File: src/rtl/conv_stream_sequencer.sv
// Sequencing controller for the KxK line/window-buffer convolution engine.
// Counts the raster IFM stream, steers buffer writes, flags windows and aligns MAC output strobes.
module conv_stream_sequencer #(
    parameter int unsigned IMG_W   = 14,
    parameter int unsigned IMG_H   = 14,
    parameter int unsigned K       = 3,
    parameter int unsigned MAC_LAT = 1,
    localparam int unsigned NPIX    = IMG_W * IMG_H,
    localparam int unsigned NWGT    = K * K,
    localparam int unsigned COL_W   = (IMG_W > 1) ? $clog2(IMG_W) : 1,
    localparam int unsigned ROW_W   = (IMG_H > 1) ? $clog2(IMG_H) : 1,
    localparam int unsigned BEAT_W  = (NPIX > 1) ? $clog2(NPIX) : 1,
    localparam int unsigned WADDR_W = (NWGT > 1) ? $clog2(NWGT) : 1,
    localparam int unsigned LBROW_W = (K > 1) ? $clog2(K) : 1,
    localparam int unsigned WROW_W  = (IMG_H - K + 1 > 1) ? $clog2(IMG_H - K + 1) : 1,
    localparam int unsigned WCOL_W  = (IMG_W - K + 1 > 1) ? $clog2(IMG_W - K + 1) : 1,
    localparam int unsigned DRAIN_W = (MAC_LAT > 1) ? $clog2(MAC_LAT) : 1
) (
    input  logic               clk,
    input  logic               rst_n,
    input  logic               in_valid,
    output logic               wgt_we,
    output logic [WADDR_W-1:0] wgt_addr,
    output logic               lb_we,
    output logic [LBROW_W-1:0] lb_row,
    output logic [COL_W-1:0]   lb_col,
    output logic               win_valid,
    output logic [WROW_W-1:0]  win_row,
    output logic [WCOL_W-1:0]  win_col,
    output logic               out_valid,
    output logic               frame_done,
    output logic               busy
);

    typedef enum logic [1:0] {S_IDLE, S_LOAD, S_STREAM, S_DRAIN} state_t;

    state_t               state;
    logic [COL_W-1:0]     col;
    logic [ROW_W-1:0]     row;
    logic [BEAT_W-1:0]    beat;
    logic [LBROW_W-1:0]   lb_row_q;
    logic [DRAIN_W-1:0]   drain_cnt;
    logic                 win_last;
    logic [MAC_LAT-1:0]   vpipe;
    logic [MAC_LAT-1:0]   lpipe;

    logic col_last, row_last, frame_last, win_hit;

    assign col_last   = (col == COL_W'(IMG_W - 1));
    assign row_last   = (row == ROW_W'(IMG_H - 1));
    assign frame_last = col_last && row_last;
    assign win_hit    = in_valid && (row >= ROW_W'(K - 1)) && (col >= COL_W'(K - 1));

    // Buffer write steering follows the current (not yet accepted) beat position.
    assign wgt_we   = in_valid && (beat < BEAT_W'(NWGT));
    assign wgt_addr = wgt_we ? WADDR_W'(beat) : '0;
    assign lb_we    = in_valid;
    assign lb_row   = lb_row_q;
    assign lb_col   = col;
    assign busy     = (state != S_IDLE);

    // Raster position counters; lb_row_q tracks row mod K without a divider.
    always_ff @(posedge clk or negedge rst_n) begin
        if (!rst_n) begin
            col      <= '0;
            row      <= '0;
            beat     <= '0;
            lb_row_q <= '0;
        end else if (in_valid) begin
            beat <= frame_last ? '0 : beat + BEAT_W'(1);
            if (col_last) begin
                col <= '0;
                if (row_last) begin
                    row      <= '0;
                    lb_row_q <= '0;
                end else begin
                    row      <= row + ROW_W'(1);
                    lb_row_q <= (lb_row_q == LBROW_W'(K - 1)) ? '0 : lb_row_q + LBROW_W'(1);
                end
            end else begin
                col <= col + COL_W'(1);
            end
        end
    end

    // Window flag and coordinates for the beat accepted at this edge.
    always_ff @(posedge clk or negedge rst_n) begin
        if (!rst_n) begin
            win_valid <= 1'b0;
            win_last  <= 1'b0;
            win_row   <= '0;
            win_col   <= '0;
        end else begin
            win_valid <= win_hit;
            win_last  <= win_hit && frame_last;
            if (win_hit) begin
                win_row <= WROW_W'(row - ROW_W'(K - 1));
                win_col <= WCOL_W'(col - COL_W'(K - 1));
            end
        end
    end

    // MAC latency pipe; free-running so a previous frame drains regardless of input.
    always_ff @(posedge clk or negedge rst_n) begin
        if (!rst_n) begin
            vpipe <= '0;
            lpipe <= '0;
        end else begin
            vpipe[0] <= win_valid;
            lpipe[0] <= win_last;
            for (int i = 1; i < MAC_LAT; i++) begin
                vpipe[i] <= vpipe[i-1];
                lpipe[i] <= lpipe[i-1];
            end
        end
    end

    assign out_valid  = vpipe[MAC_LAT-1];
    assign frame_done = lpipe[MAC_LAT-1];

    always_ff @(posedge clk or negedge rst_n) begin
        if (!rst_n) begin
            state     <= S_IDLE;
            drain_cnt <= '0;
        end else begin
            case (state)
                S_IDLE: begin
                    if (in_valid) state <= S_LOAD;
                end
                S_LOAD: begin
                    if (in_valid && col_last && (row == ROW_W'(K - 2))) state <= S_STREAM;
                end
                S_STREAM: begin
                    if (in_valid && frame_last) begin
                        state     <= S_DRAIN;
                        drain_cnt <= '0;
                    end
                end
                S_DRAIN: begin
                    if (in_valid) begin
                        state <= S_LOAD;
                    end else if (drain_cnt == DRAIN_W'(MAC_LAT - 1)) begin
                        state <= S_IDLE;
                    end else begin
                        drain_cnt <= drain_cnt + DRAIN_W'(1);
                    end
                end
                default: state <= S_IDLE;
            endcase
        end
    end

endmodule

File: config.mk
export PLATFORM = asap7
export DESIGN_NAME = conv_stream_sequencer
export DESIGN_NICKNAME = d
export VERILOG_FILES = /design/src/rtl/conv_stream_sequencer.sv
export SDC_FILE = /design/constraint.sdc
export NUM_CORES = 1
export LEC_CHECK = 0
export ABC_AREA = 1
export ABC_CLOCK_PERIOD_IN_PS = 230
export BUFFER_PORTS_ARGS = -buffer_cell BUFx2_ASAP7_75t_R
export CORE_ASPECT_RATIO = 0.5
export CORE_MARGIN = 1
export CORE_UTILIZATION = 35
export CORNER = TC
export DETAILED_ROUTE_END_ITERATION = 8
export GPL_ROUTABILITY_DRIVEN = 0
export RECOVER_POWER = 100
export SLEW_MARGIN = 5
export SYNTH_ARGS = -nofsm -noshare
export SYNTH_HDL_FRONTEND = slang
export SYNTH_SLANG_ARGS = --single-unit
File: constraint.sdc
# times in ps, capacitances in fF
create_clock -name clk -period 230 [get_ports clk]
set_input_delay 0 -clock clk [delete_from_list [all_inputs] [get_ports clk]]
set_output_delay 0 -clock clk [all_outputs]
set_load 2 [all_outputs]
File: asap7_excerpts/config.mk
# From asap7/config.mk (excerpt)
# A value set with ?= is a default, which the design's own settings replace.
export DONT_USE_CELLS          = *x1p*_ASAP7* *xp*_ASAP7*
export DONT_USE_CELLS          += SDF* ICG*
export IO_PLACER_H             ?= M4
export IO_PLACER_V             ?= M5
export PLACE_DENSITY ?= 0.60
export MIN_ROUTING_LAYER       ?= M2
export MIN_CLK_ROUTING_LAYER   ?= M4
export MAX_ROUTING_LAYER       ?= M7
File: asap7_excerpts/tech.lef
# From asap7/lef/asap7_tech_1x_201209.lef (excerpt)
LAYER M2
  TYPE ROUTING ;
  DIRECTION HORIZONTAL ;
  WIDTH 0.018 ;
  PITCH 0.045 0.036 ;
END M2
LAYER M3
  TYPE ROUTING ;
  DIRECTION VERTICAL ;
  PITCH 0.036 ;
  WIDTH 0.018 ;
END M3
LAYER M4
  TYPE ROUTING ;
  DIRECTION HORIZONTAL ;
  PITCH 0.048 ;
  WIDTH 0.024 ;
END M4
LAYER M5
  TYPE ROUTING ;
  DIRECTION VERTICAL ;
  PITCH 0.048 ;
  WIDTH 0.024 ;
END M5
LAYER M6
  TYPE ROUTING ;
  DIRECTION HORIZONTAL ;
  PITCH 0.064 ;
  WIDTH 0.032 ;
END M6
LAYER M7
  TYPE ROUTING ;
  DIRECTION VERTICAL ;
  PITCH 0.064 ;
  WIDTH 0.032 ;
  TYPE ROUTING ;
  DIRECTION VERTICAL ;
END M7
# From asap7/lef/asap7sc7p5t_28_R_1x_220121a.lef (excerpt)
SITE asap7sc7p5t
  CLASS CORE ;
  SIZE 0.054 BY 0.270 ;
END asap7sc7p5t
File: asap7_excerpts/setRC.tcl
# From asap7/setRC.tcl (excerpt)
# Resistance in kohm and capacitance in fF, per um of wire. Final timing uses extracted values instead.
set_layer_rc -layer M2 -resistance 4.62311E-02 -capacitance 1.84542E-01
set_layer_rc -layer M3 -resistance 3.63251E-02 -capacitance 1.53955E-01
set_layer_rc -layer M4 -resistance 2.03083E-02 -capacitance 1.89434E-01
set_layer_rc -layer M5 -resistance 1.93005E-02 -capacitance 1.71593E-01
set_layer_rc -layer M6 -resistance 1.18619E-02 -capacitance 1.76146E-01
set_layer_rc -layer M7 -resistance 1.25311E-02 -capacitance 1.47030E-01
set_wire_rc -signal -resistance 3.23151E-02 -capacitance 1.73323E-01
set_wire_rc -clock -resistance 5.13971E-02 -capacitance 1.44549E-01
File: asap7_excerpts/cells.lib
/* An excerpt, not the whole library; the values are those that the flow read. Cells: for some kinds
   of gate, the type with the most total area after synthesis (run 1). Some cells of the worst setup
   path after synthesis (run 1) are included. Some of that path's arcs have their delay table, in
   full. All files have the units and conditions of the first. Other cells, attributes and tables
   are omitted. */
/* asap7/lib/NLDM/asap7sc7p5t_AO_RVT_TT_nldm_211120.lib.gz */
library (asap7sc7p5t_AO_RVT_TT_nldm_211120) {
  delay_model : table_lookup;
  capacitive_load_unit (1,ff);
  leakage_power_unit : "1pW";
  time_unit : "1ps";
  voltage_unit : "1V";
  nom_temperature : 25;
  nom_voltage : 0.7;
  operating_conditions (PVT_0P7V_25C) {
    process : 1;
    temperature : 25;
    voltage : 0.7;
  }
  lu_table_template (delay_template_7x7_x1) {
    variable_1 : input_net_transition;
    variable_2 : total_output_net_capacitance;
  }
  cell (AO21x1_ASAP7_75t_R) {
    area : 0.08748;
    leakage_power () {
      value : 121.333;
    }
    pin (Y) {
      direction : output;
      function : "(A1 * A2) + (B)";
    }
    pin (A1) {
      direction : input;
      capacitance : 0.556025;
    }
    pin (A2) {
      direction : input;
      capacitance : 0.57002;
    }
    pin (B) {
      direction : input;
      capacitance : 0.570737;
    }
  }
  cell (AO21x2_ASAP7_75t_R) {
    area : 0.10206;
    pin (Y) {
      direction : output;
      function : "(A1 * A2) + (B)";
      timing () {
        related_pin : "A1";
        timing_sense : positive_unate;
        timing_type : combinational;
        cell_fall (delay_template_7x7_x1) {
          index_1 ("5, 10, 20, 40, 80, 160, 320");
          index_2 ("1.44, 2.88, 5.76, 11.52, 23.04, 46.08, 92.16");
          values ( \
            "24.2869, 27.7812, 33.5188, 43.5906, 62.6349, 100.13, 174.899", \
            "25.6917, 29.1681, 34.9186, 45.0047, 64.0458, 101.542, 176.311", \
            "28.9825, 32.4551, 38.2093, 48.3022, 67.3462, 104.846, 179.63", \
            "35.1656, 38.66, 44.4161, 54.5548, 73.5718, 111.081, 185.851", \
            "44.5791, 48.2551, 54.2084, 64.4383, 83.5897, 121.102, 195.862", \
            "57.4978, 61.4716, 67.5228, 78.0676, 97.2472, 134.912, 209.729", \
            "75.2702, 79.7476, 86.4822, 97.1886, 116.34, 153.848, 228.79" \
          );
        }
      }
    }
    pin (A1) {
      direction : input;
      capacitance : 0.556339;
    }
    pin (A2) {
      direction : input;
      capacitance : 0.5718;
    }
    pin (B) {
      direction : input;
      capacitance : 0.572446;
    }
  }
}
/* asap7/lib/NLDM/asap7sc7p5t_INVBUF_RVT_TT_nldm_220122.lib.gz */
library (asap7sc7p5t_INVBUF_RVT_TT_nldm_211120) {
  lu_table_template (delay_template_7x7_x1) {
    variable_1 : input_net_transition;
    variable_2 : total_output_net_capacitance;
  }
  cell (BUFx12f_ASAP7_75t_R) {
    area : 0.26244;
    pin (Y) {
      direction : output;
      function : "A";
      timing () {
        related_pin : "A";
        timing_sense : positive_unate;
        timing_type : combinational;
        cell_rise (delay_template_7x7_x1) {
          index_1 ("5, 10, 20, 40, 80, 160, 320");
          index_2 ("5.76, 11.52, 23.04, 46.08, 92.16, 184.32, 368.64");
          values ( \
            "15.1862, 17.7752, 22.2719, 30.6077, 46.8387, 79.0733, 143.455", \
            "16.961, 19.547, 24.0485, 32.4115, 48.6556, 80.9249, 145.258", \
            "20.194, 22.7676, 27.2723, 35.6106, 51.8465, 84.1, 148.491", \
            "25.062, 27.7024, 32.2982, 40.6709, 56.8764, 89.1262, 153.534", \
            "31.7529, 34.5034, 39.1339, 47.5545, 63.868, 96.2138, 160.479", \
            "40.5799, 43.5814, 48.4611, 56.9025, 73.1442, 105.411, 169.9", \
            "51.7309, 55.1891, 60.4784, 69.1332, 85.4139, 117.54, 181.874" \
          );
        }
      }
    }
    pin (A) {
      direction : input;
      capacitance : 2.34288;
    }
  }
  cell (INVx1_ASAP7_75t_R) {
    area : 0.04374;
    leakage_power () {
      value : 51.1588;
    }
    pin (Y) {
      direction : output;
      function : "!A";
    }
    pin (A) {
      direction : input;
      capacitance : 0.619928;
    }
  }
}
/* asap7/lib/NLDM/asap7sc7p5t_SEQ_RVT_TT_nldm_220123.lib */
library (asap7sc7p5t_SEQ_RVT_TT_nldm_220123) {
  cell (DFFASRHQNx1_ASAP7_75t_R) {
    area : 0.37908;
    leakage_power () {
      value : 288.555;
    }
    pin (QN) {
      direction : output;
      function : "IQN";
    }
    pin (CLK) {
      direction : input;
      capacitance : 0.462899;
    }
    pin (D) {
      direction : input;
      capacitance : 0.561679;
    }
    pin (RESETN) {
      direction : input;
      capacitance : 0.73979;
    }
    pin (SETN) {
      direction : input;
      capacitance : 1.07945;
    }
    ff (IQN,IQNN) {
      clear : "!SETN";
      clocked_on : "CLK";
      next_state : "!D";
      preset : "!RESETN";
    }
  }
}
/* asap7/lib/NLDM/asap7sc7p5t_SIMPLE_RVT_TT_nldm_211120.lib.gz */
library (asap7sc7p5t_SIMPLE_RVT_TT_nldm_211120) {
  lu_table_template (delay_template_7x7_x1) {
    variable_1 : input_net_transition;
    variable_2 : total_output_net_capacitance;
  }
  cell (AND2x4_ASAP7_75t_R) {
    area : 0.1458;
    pin (Y) {
      direction : output;
      function : "(A * B)";
      timing () {
        related_pin : "B";
        timing_sense : positive_unate;
        timing_type : combinational;
        cell_fall (delay_template_7x7_x1) {
          index_1 ("5, 10, 20, 40, 80, 160, 320");
          index_2 ("2.88, 5.76, 11.52, 23.04, 46.08, 92.16, 184.32");
          values ( \
            "18.3162, 21.3482, 26.6195, 36.3017, 55.1706, 92.8013, 167.824", \
            "19.9531, 23.0185, 28.2811, 37.9827, 56.8738, 94.4759, 169.524", \
            "23.5853, 26.6441, 31.7598, 41.4438, 60.4536, 98.0235, 173.079", \
            "29.9107, 33.0329, 38.357, 48.0821, 66.9339, 104.49, 179.53", \
            "38.7101, 42.114, 47.6299, 57.5061, 76.3985, 113.999, 188.973", \
            "51.1006, 54.7865, 60.7765, 70.838, 89.8479, 127.557, 202.445", \
            "68.4431, 72.7594, 79.2852, 89.8106, 108.917, 146.392, 221.453" \
          );
        }
      }
    }
    pin (A) {
      direction : input;
      capacitance : 1.02282;
    }
    pin (B) {
      direction : input;
      capacitance : 0.986417;
    }
  }
  cell (NOR2x1_ASAP7_75t_R) {
    area : 0.08748;
    leakage_power () {
      value : 82.0628;
    }
    pin (Y) {
      direction : output;
      function : "(!A * !B)";
    }
    pin (A) {
      direction : input;
      capacitance : 1.00136;
    }
    pin (B) {
      direction : input;
      capacitance : 1.01718;
    }
  }
}
== Yosys cells after proc, flatten, opt, wreduce, memory -nomap -nowiden ==
Cells that the tools add are included.
W data, S select, Z words.

* Add/subtract/negate cells: 7
* Order comparisons: 3
* Equal/unequal tests: 12
* Muxes and demuxes: 16
* Reduce and logical (&&, ||, !) cells: 14

{| class="wikitable"
|+ Operators by type and width
! cell !! count
|-
| $mux W2 || 7
|-
| $mux W4 || 3
|-
| $add A4 B1 Y4 const B || 2
|-
| $add A8 B1 Y8 const B || 1
|-
| $eq A4 B4 Y1 const B || 2
|-
| $ge A4 B2 Y1 const B || 2
|-
| $logic_and A1 B1 Y1 || 8
|-
| $lt A8 B4 Y1 const B || 1
|-
| $mux W8 || 1
|-
| $ne A2 B2 Y1 const B || 4
|-
| $pmux W2 S4 || 1
|-
| $sub A4 B2 Y4 const B || 2
|-
| $eq A2 B2 Y1 const B || 3
|-
| $eq A4 B1 Y1 const B || 1
|-
| $reduce_and A4 Y1 || 1
|-
| $reduce_bool A2 Y1 || 2
|-
| $mux W1 || 3
|-
| $ne A3 B3 Y1 const B || 1
|-
| $reduce_and A3 Y1 || 1
|-
| $add A2 B1 Y2 const B || 1
|-
| $eq A2 B1 Y1 const B || 1
|-
| $logic_not A2 Y1 || 1
|-
| $pmux W1 S2 || 1
|-
| $reduce_and A2 Y1 || 1
|-
| $add A1 B1 Y1 const B || 1
|}

* Bits in registers: 33
* Input port bits: 3

== Logic depth before layout (Yosys ltp) ==
Gate-level depths: netlist (run 1).

* Depth in word-level cells: 5
* Depth in mapped cells: 7
* Depth with buffers taken out: 7

== Worst setup path after synthesis (run 1) ==
OpenSTA, ideal clock, no wires.

* Path type: register to register
* From: register col[1], in the netlist lb_col[1]
* To: register win_row[2]
* Library setup time: 8.4 ps
* Data arrival time: 223.6 ps
* Setup slack: -2.0 ps
* Cell stages (with the launch flop): 7
* Path buffers: 1
* Period minus slack after synthesis: 232.0 ps
* Cell sequence: DFFASRHQNx1 AND2x4 AO21x2 NOR2x2 BUFx12f NOR2x1 AO21x2

* Word-level cells in the longest chain between the ends: 2

{| class="wikitable"
|+ RTL lines
! what !! line !! source
|-
| from (decl) || 38 || <nowiki>logic [COL_W-1:0] col;</nowiki>
|-
| from (signal assigned) || 81 || <nowiki>col <= col + COL_W'(1);</nowiki>
|-
| $ge A4 B2 Y1 || 52 || <nowiki>assign win_hit = in_valid && (row >= ROW_W'(K - 1)) && (col >= COL_W'(K - 1));</nowiki>
|-
| $logic_and A1 B1 Y1 || 52 ||
|-
| via win_hit || 47 || <nowiki>logic col_last, row_last, frame_last, win_hit;</nowiki>
|-
| to (signal assigned) || 97 || <nowiki>win_row <= WROW_W'(row - ROW_W'(K - 1));</nowiki>
|-
| to (decl) || 28 || <nowiki>output logic [WROW_W-1:0] win_row,</nowiki>
|}

The timed path passes the listed nets, and every way through them passes these cells.
A chain may end at the register's enable or synchronous reset.

== Worst setup path in the final report (run 1) ==
* From: register beat[0]
* To: output port wgt_addr[2]

* Word-level cells in the longest chain between the ends: 3

{| class="wikitable"
|+ RTL lines
! what !! line !! source
|-
| from (decl) || 40 || <nowiki>logic [BEAT_W-1:0] beat;</nowiki>
|-
| from (signal assigned) || 70 || <nowiki>beat <= frame_last ? '0 : beat + BEAT_W'(1);</nowiki>
|-
| $lt A8 B4 Y1 || 55 || <nowiki>assign wgt_we = in_valid && (beat < BEAT_W'(NWGT));</nowiki>
|-
| $logic_and A1 B1 Y1 || 55 ||
|-
| $mux W4 || 56 || <nowiki>assign wgt_addr = wgt_we ? WADDR_W'(beat) : '0;</nowiki>
|-
| to (decl) || 23 || <nowiki>output logic [WADDR_W-1:0] wgt_addr,</nowiki>
|}

Every way passes these cells.

== Cells and area after synthesis (run 1), for the excerpt's cell types ==
{| class="wikitable"
|+ Instances and area
! cell type !! count !! total area (µm²)
|-
| DFFASRHQNx1 || 32 || 12.131
|-
| NOR2x1 || 18 || 1.575
|-
| INVx1 || 28 || 1.225
|-
| AO21x1 || 13 || 1.137
|-
| BUFx12f || 1 || 0.262
|-
| AO21x2 || 2 || 0.204
|-
| AND2x4 || 1 || 0.146
|-
| other types (27) || 80 || 8.456
|-
| all cells || 175 || 25.136
|}

== Cell delays on the worst setup path before layout (run 1) ==
OpenSTA, ideal clock, no wires.

* Path type: register to register
* Launch clock arrival: 0.0 ps

{| class="wikitable"
|+ Arc by arc
! cell type !! timing arc !! transitions !! input transition (ps) !! load (fF) !! cell delay (ps) !! arrival at the output (ps)
|-
| DFFASRHQNx1 || CLK -> QN || rise -> fall || 0.0 || 5.29 || 76.7 || 76.7
|-
| AND2x4 || B -> Y || fall -> fall || 53.5 || 1.56 || 31.4 || 108.1
|-
| AO21x2 || A1 -> Y || fall -> fall || 9.2 || 3.02 || 29.2 || 137.4
|-
| NOR2x2 || B -> Y || fall -> rise || 17.1 || 8.45 || 26.2 || 163.5
|-
| BUFx12f || A -> Y || rise -> rise || 41.8 || 6.58 || 25.7 || 189.3
|-
| NOR2x1 || B -> Y || rise -> fall || 11.1 || 0.57 || 8.8 || 198.1
|-
| AO21x2 || B -> Y || fall -> fall || 13.9 || 0.56 || 25.5 || 223.6
|}

* Data arrival time: 223.6 ps
* Data required time: 221.6 ps
* Setup slack: -2.0 ps

==> results.cfg, run 1 <==
[die]
die_h_um = 7.99
core_area_um2 = 67.7
rows = 21
initial_core_util_pct = 37.1
die-area_um2 = 112
die_x_um = 14.0
ios = 27

[setup_path]
worstPathRequired_ps = 230
start_kind = register
worstPathArrival_ps = 236
worst-setup-path-type = reg -> out
end_kind = output port
r2r_cells = 6
crit_fanout = 5

[global_route]
overflow = 0
grt_pass1_vias = 1664
grt_max_degree = 33
grt_pass1_wl_um = 725
track_usage_pct = 4.94

[synthesis]
netlist_area_um2 = 25.1
avgSynthCellArea_um2 = 0.144
ys_seq_area_share_pct = 48.3
synth_cells = 175
ys_async_sr_fraction_pct = 100
ys.warnings.count = 1
ys_seq_elements = 32
yosysTopAreaCellShare_pct = 48.3
synthFlopType = DFFASRHQNx1
synth_area_leaders = DFFASRHQNx1 (48%), NOR2x1 (6.3%), INVx1 (4.9%), AO21x1 (4.5%), NAND2x1 (4.5%)
synth_top_area_cell = DFFASRHQNx1
yosysUniqueCellTypes = 34

[cts]
clk_pin_slew_worst_paths_ps = 18
clk_latency_ps = 54
cts_tree = done
clk_path_buf_depth = 2
cts_buffers = 5
htreeDepth = 2
clkSinkCount = 32
clockRootBuffer = BUFx4

[detailed_routing]
dr.pass1.iters = 4
m2Wirelength_um = 171
avgViaCountPerCell = 5.57
routed_wl_um = 430
routedWlPerCell_um = 1.42
vias = 1689
wl_m4_um = 29
drc = 0
routed-wl-m3_um = 209
drtIter0Drc = 30
ant_nets = 0

[power_and_ir_drop]
clockPowerShare_pct = 13.4
pwr-share-seq_pct = 36.3
swShare_pct = 37.9
switching_power_mw = 0.322
leakage_nw = 22.3
cellPowerDensity_nw_per_um2 = 26500
internal-power_mw = 0.527
vdd_drop_max_uv = 6170
power_frac_comb_pct = 50.3

[layout]
stdcell_count = 303
drive_above_1_share_pct = 34.9
fin_util_pct = 47.4
fin_nets = 264
n_fill_cell = 375
mostFrequentLayoutCells = DFFASRHQNx1 (32), TIEHIx1 (32), BUFx2 (32)
area.growth.synth_to_final_pct = 27.5
diodes = 0

[timing]
worst_pin_slew_ps = 147
clock.fmax_ghz = 4.24
slew_headroom_pct = 54.1
finalCritPeriodShare_pct = 103
fin_crit_ps = 236
rsz0062_at_grt = true
hold_viol = 2
holdWs_ps = -1.92
finClkSkew_ps = 3.27
setup_viol = 13
slew_viol_final = 0
worst_slack_ps = -5.89

[status]
violations = negative hold slack, negative setup slack
status = finished, violations left

[placed_design]
dp_cells = 286
hpwl_um = 322
portBuffers = 26

[worst_hold_path]
hp-class = in -> async

[job]
cap_violations = 0
-- state kept, by name, indices dropped and copies added (netlist names) --
register	count
state	2
win_last	1
win_row	4
win_col	4
lb_col	4
lb_row	2
win_valid	1
row	4
frame_done	1
beat	8
out_valid	1
-- cells by family after synthesis --
group	Yosys count	synth area share, %
other	1	0.174
xor gates and xnor gates	5	3.19
buffers and inverters	40	9.16
and+or+nand+nor	65	25.6
AOI/OAI and AO/OA	32	13.6
DFF	32	48.3
-- synth_stat cells (all sizes together) (4+ instances only) --
library cell / number
AND3: 9
OA21: 4
AND2: 6
BUF: 6
NAND2: 14
AO21: 15
OR3: 5
DFFASRHQN: 32
INV: 34
NOR2: 23
OAI21: 5
-- area by class of cell --
| type | count | area [um^2] | share of cell area, % |
|---|---|---|---|
| Clock buffer | 7 | 0.787 | 2.46 |
| Inverter | 34 | 1.59 | 4.96 |
| Multi-Input combinational cell | 102 | 10.6 | 33.2 |
| Sequential cell | 32 | 12.1 | 37.9 |
| Tap cell | 42 | 1.22 | 3.82 |
| Tie cell | 32 | 1.40 | 4.37 |
| Timing Repair Buffer | 54 | 4.27 | 13.3 |
-- stage by stage --
| stage | setup TNS [ps] | power [mW] | hold WS, ps | worst slack (ps) | area [um^2] |
|---|---|---|---|---|---|
| after global routing | -141 | 0.884 | 0.868 | -12.5 | 32.0 |
| final | -27.8 | 0.849 | -1.92 | -5.89 | 32.0 |
| after CTS | -23.5 | 0.864 | 0.0780 | -6.21 | 32.2 |
| after detailed placement | -0.243 | 0.730 | 30.0 | -0.243 | 30.5 |
| after global placement | 0 | 0.725 | 30.4 | 4.68 | 30.5 |
| after floorplan | -1.96 | 0.618 | -21.2 | -1.96 | 26.5 |
-- metal layers --
layer | vias to the layer above | global-route usage [%] | share of wire (%)
M1 | 684 | - | -
M2 | 917 | 10.6 | 40
M3 | 65 | 9.61 | 49
M4 | 23 | 1.94 | 6.7
M5 | 0 | 2.24 | 4.7
M6 | 0 | 0 | 0
M7 | - | 0 | 0
-- final timing paths --
path                          endpoint  slack, ps      start
setup / recovery           wgt_addr[2]         -6    beat[0]
hold / removal                 beat[2]         -2      rst_n
setup reg to reg              state[0]         -2  lb_col[1]
hold reg to reg             frame_done         47   win_last
max in group asynchronous       row[2]        197      rst_n
min in group clk             lb_col[1]         18   in_valid
-- worst max-delay path, cell delays in order, from the launching register on --
cell and delay, ps:
DFFASRHQNx1 64, BUFx3 25, AND3x1 15, OA211x2 36, AND2x2 24, BUFx3 19
-- what timing repair did --
item	4_1_cts	5_1_grt
pin swaps	5	1
endpoints found under the hold margin	36	1
setup endpoints to repair	10	6
hold buffers	3	1
setup buffers	7	0
gates resized for setup	5	1
-- power by group through the flow --
stage                     clock network, mW  registers (mW)  logic [mW]
after global routing                  0.121           0.314       0.449
after CTS                             0.117           0.310       0.438
after floorplan                           0           0.317       0.302
after global placement                    0           0.317       0.408
final                                 0.114           0.308       0.427
after detailed placement                  0           0.319       0.411
Power figures use the tool's default switching activity.
==> inputs of run 2 (changes only) <==
- ABC_AREA: 1 -> 0
==> run 2 against run 1 <==
  * The run now ends clean
  * Non-clock buffer count is 6 higher
  * Worst hold slack better by 15 ps
  * Die area is 2.7% lower
  * Area after synthesis is 3.3% lower
  * Largest cell class unchanged
  * Largest power group unchanged
==> results.cfg, run 2 <==
[layout]
fin_nets = 258
largest_reg_flops = 8
stdcell_count = 298
diodes = 0
area.growth.synth_to_final_pct = 33.4
mostFrequentLayoutCells = DFFASRHQNx1 (32), TIEHIx1 (32), BUFx2 (30)
regMostFlops = beat
drive_above_1_share_pct = 40.2
fin_area_um2 = 32.4

[synthesis]
yosysTopAreaCellShare_pct = 49.9
synth_area_leaders = DFFASRHQNx1 (50%), NAND2x1 (4.7%), INVx1 (4.5%), AND3x1 (4.0%), OA21x2 (3.8%)
avgSynthCellArea_um2 = 0.149
synthFlopType = DFFASRHQNx1
ys_seq_area_share_pct = 49.9
ys_async_sr_fraction_pct = 100
ys_seq_elements = 32
netlist_area_um2 = 24.3
synth_cells = 163
ys.warnings.count = 1
yosysUniqueCellTypes = 32
synth_top_area_cell = DFFASRHQNx1
synthTopCellsByCount = DFFASRHQNx1 (32), INVx1 (25), NAND2x1 (13)
yosysMostFrequentCell = DFFASRHQNx1

[cts]
clockRootBuffer = BUFx4
clk_latency_ps = 54
clk_pin_slew_worst_paths_ps = 20
clk_path_buf_depth = 2
cts_buffers = 5
htreeDepth = 2
cts_tree = done
clkSinkCount = 32

[placed_design]
portBuffers = 26
dpl-instance-area_um2 = 30.3
hpwl_um = 338
dp_cells = 278

[timing]
slew_viol_final = 0
tns_ps = 0
rsz0062_at_grt = true
holdWs_ps = 13.2
slew_headroom_pct = 55.7
clock.fmax_ghz = 4.36
worst_pin_slew_ps = 142
finalCritPeriodShare_pct = 99.8
finClkSkew_ps = 2.69
hold_viol = 0
setup_viol = 0
fin_crit_ps = 230

[setup_path]
cp_cell_sequence = BUFx2 -> INVx2 -> AND4x1 -> AND3x2 -> AO21x1
crit_family = simple AND/OR/NAND/NOR gates
r2r-start = lb_col[3]
end_kind = register
worst-setup-path-type = reg -> reg
rrSetupSlack_ps = 0.5
r2r_cells = 5
path_buf_inv = 2
critPathSlowestCell = DFFASRHQNx1
crit_fanout = 4
cpPeakStageDelay_ps = 71
reg2reg_to = state[1]
start_kind = register
worstPathRequired_ps = 268
cp-endpoint = state[1]
startpoint = lb_col[3]
path_depth = 5
worstPathArrival_ps = 268

[die]
die-area_um2 = 109
die_h_um = 7.89
die_x_um = 13.8
ios = 27
rows = 21
core_area_um2 = 66.4
initial_core_util_pct = 36.6

[global_route]
track_usage_pct = 5.56
grt_pass1_vias = 1696
overflow = 0
grt_max_degree = 33
grt_pass1_wl_um = 771

[power_and_ir_drop]
clockPowerShare_pct = 15.3
cellPowerDensity_nw_per_um2 = 25500
total_power_mw = 0.828
swShare_pct = 36.8
pwr-share-seq_pct = 33.0
leakage_nw = 24.1
switching_power_mw = 0.305
internal-power_mw = 0.523
power_frac_comb_pct = 51.7
vdd_drop_max_uv = 6390

[detailed_routing]
dr.pass1.iters = 2
drtIter0Drc = 48
ant_nets = 0
avgViaCountPerCell = 6.04
vias = 1799
routed_wl_um = 462
drc = 0
routedWlPerCell_um = 1.55

[status]
status = completed

[job]
cap_violations = 0

[worst_hold_path]
hp-class = in -> async
[run 2: worst register-to-register path, stage by stage (launching register included)]
cell and delay [ps]:
DFFASRHQNx1 71, BUFx2 33, INVx2 14, AND4x1 42
AND3x2 36, AO21x1 18
[run 2: repair_timing]
| action | CTS | global route |
|---|---|---|
| hold endpoints to repair | 35 | 0 |
| resized for setup | 8 | 5 |
| pin swaps | 5 | 4 |
| setup buffers | 3 | 4 |
| cloned | 0 | 1 |
| hold buffers | 5 | 0 |
| setup endpoints to repair | 13 | 17 |
[run 2: worst min path at each step]
stage,startpoint,to,cells after the start
4_1_cts,in_valid,beat[0],5
3_5_place_dp,rst_n,lb_row[1],1
6_report,rst_n,lb_col[2],4
5_1_grt,in_valid,beat[0],5
3_3_place_gp,rst_n,lb_col[2],1
2_1_floorplan,rst_n,beat[0],0
[run 2: cell type report]
class	count	area, um^2
fillers	348	34.0
flip-flops and latches	32	12.1
multi-input cells	95	10.5
repair buffers	60	4.93
tie cells	32	1.40
inverters	28	1.30
well taps	42	1.22
clock buffers	7	0.860
clock inverters	1	0.0729
repair inverters	1	0.0583
[run 2: power groups by stage]
stage	Combinational, mW	Clock, mW	Sequential [mW]
after detailed placement	0.398	0	0.281
after CTS	0.425	0.129	0.275
final	0.428	0.127	0.274
after global placement	0.396	0	0.280
after global routing	0.449	0.134	0.278
after floorplan	0.271	0	0.287
[run 2: logic make-up (layout without fill, tap and decap cells)]
| group | count (synthesis) | in the layout | share of synthesized area, % |
|---|---|---|---|
| other | 1 | 32 | 0.180 |
| AO/OA/AOI/OAI | 33 | 33 | 14.8 |
| buffers and inverters | 35 | 97 | 8.88 |
| XOR/XNOR | 5 | 5 | 3.30 |
| flip-flops | 32 | 32 | 49.9 |
| AND/OR/NAND/NOR | 57 | 57 | 22.9 |
[run 2: layer usage]
| metal | up-vias | share of wire (%) | global-route usage, % | wire length, um |
|---|---|---|---|---|
| M6 | 0 | 0 | 0 | 0 |
| M2 | 992 | 42 | 12.3 | 195 |
| M4 | 23 | 8.0 | 2.07 | 37 |
| M3 | 89 | 45 | 10.7 | 209 |
| M1 | 695 | - | - | - |
| M5 | 0 | 4.1 | 2.27 | 19 |
| M7 | - | 0 | 0 | 0 |
[run 2: per-stage QoR]
step / setup slack (ps) / utilization (%)
finish: 0.458 / 48.8
global route: -7.97 / 48.8
CTS: -2.50 / 48.5
detailed placement: -6.23 / 45.5
global placement: -3.14 / 45.5
floorplan: -10.7 / -
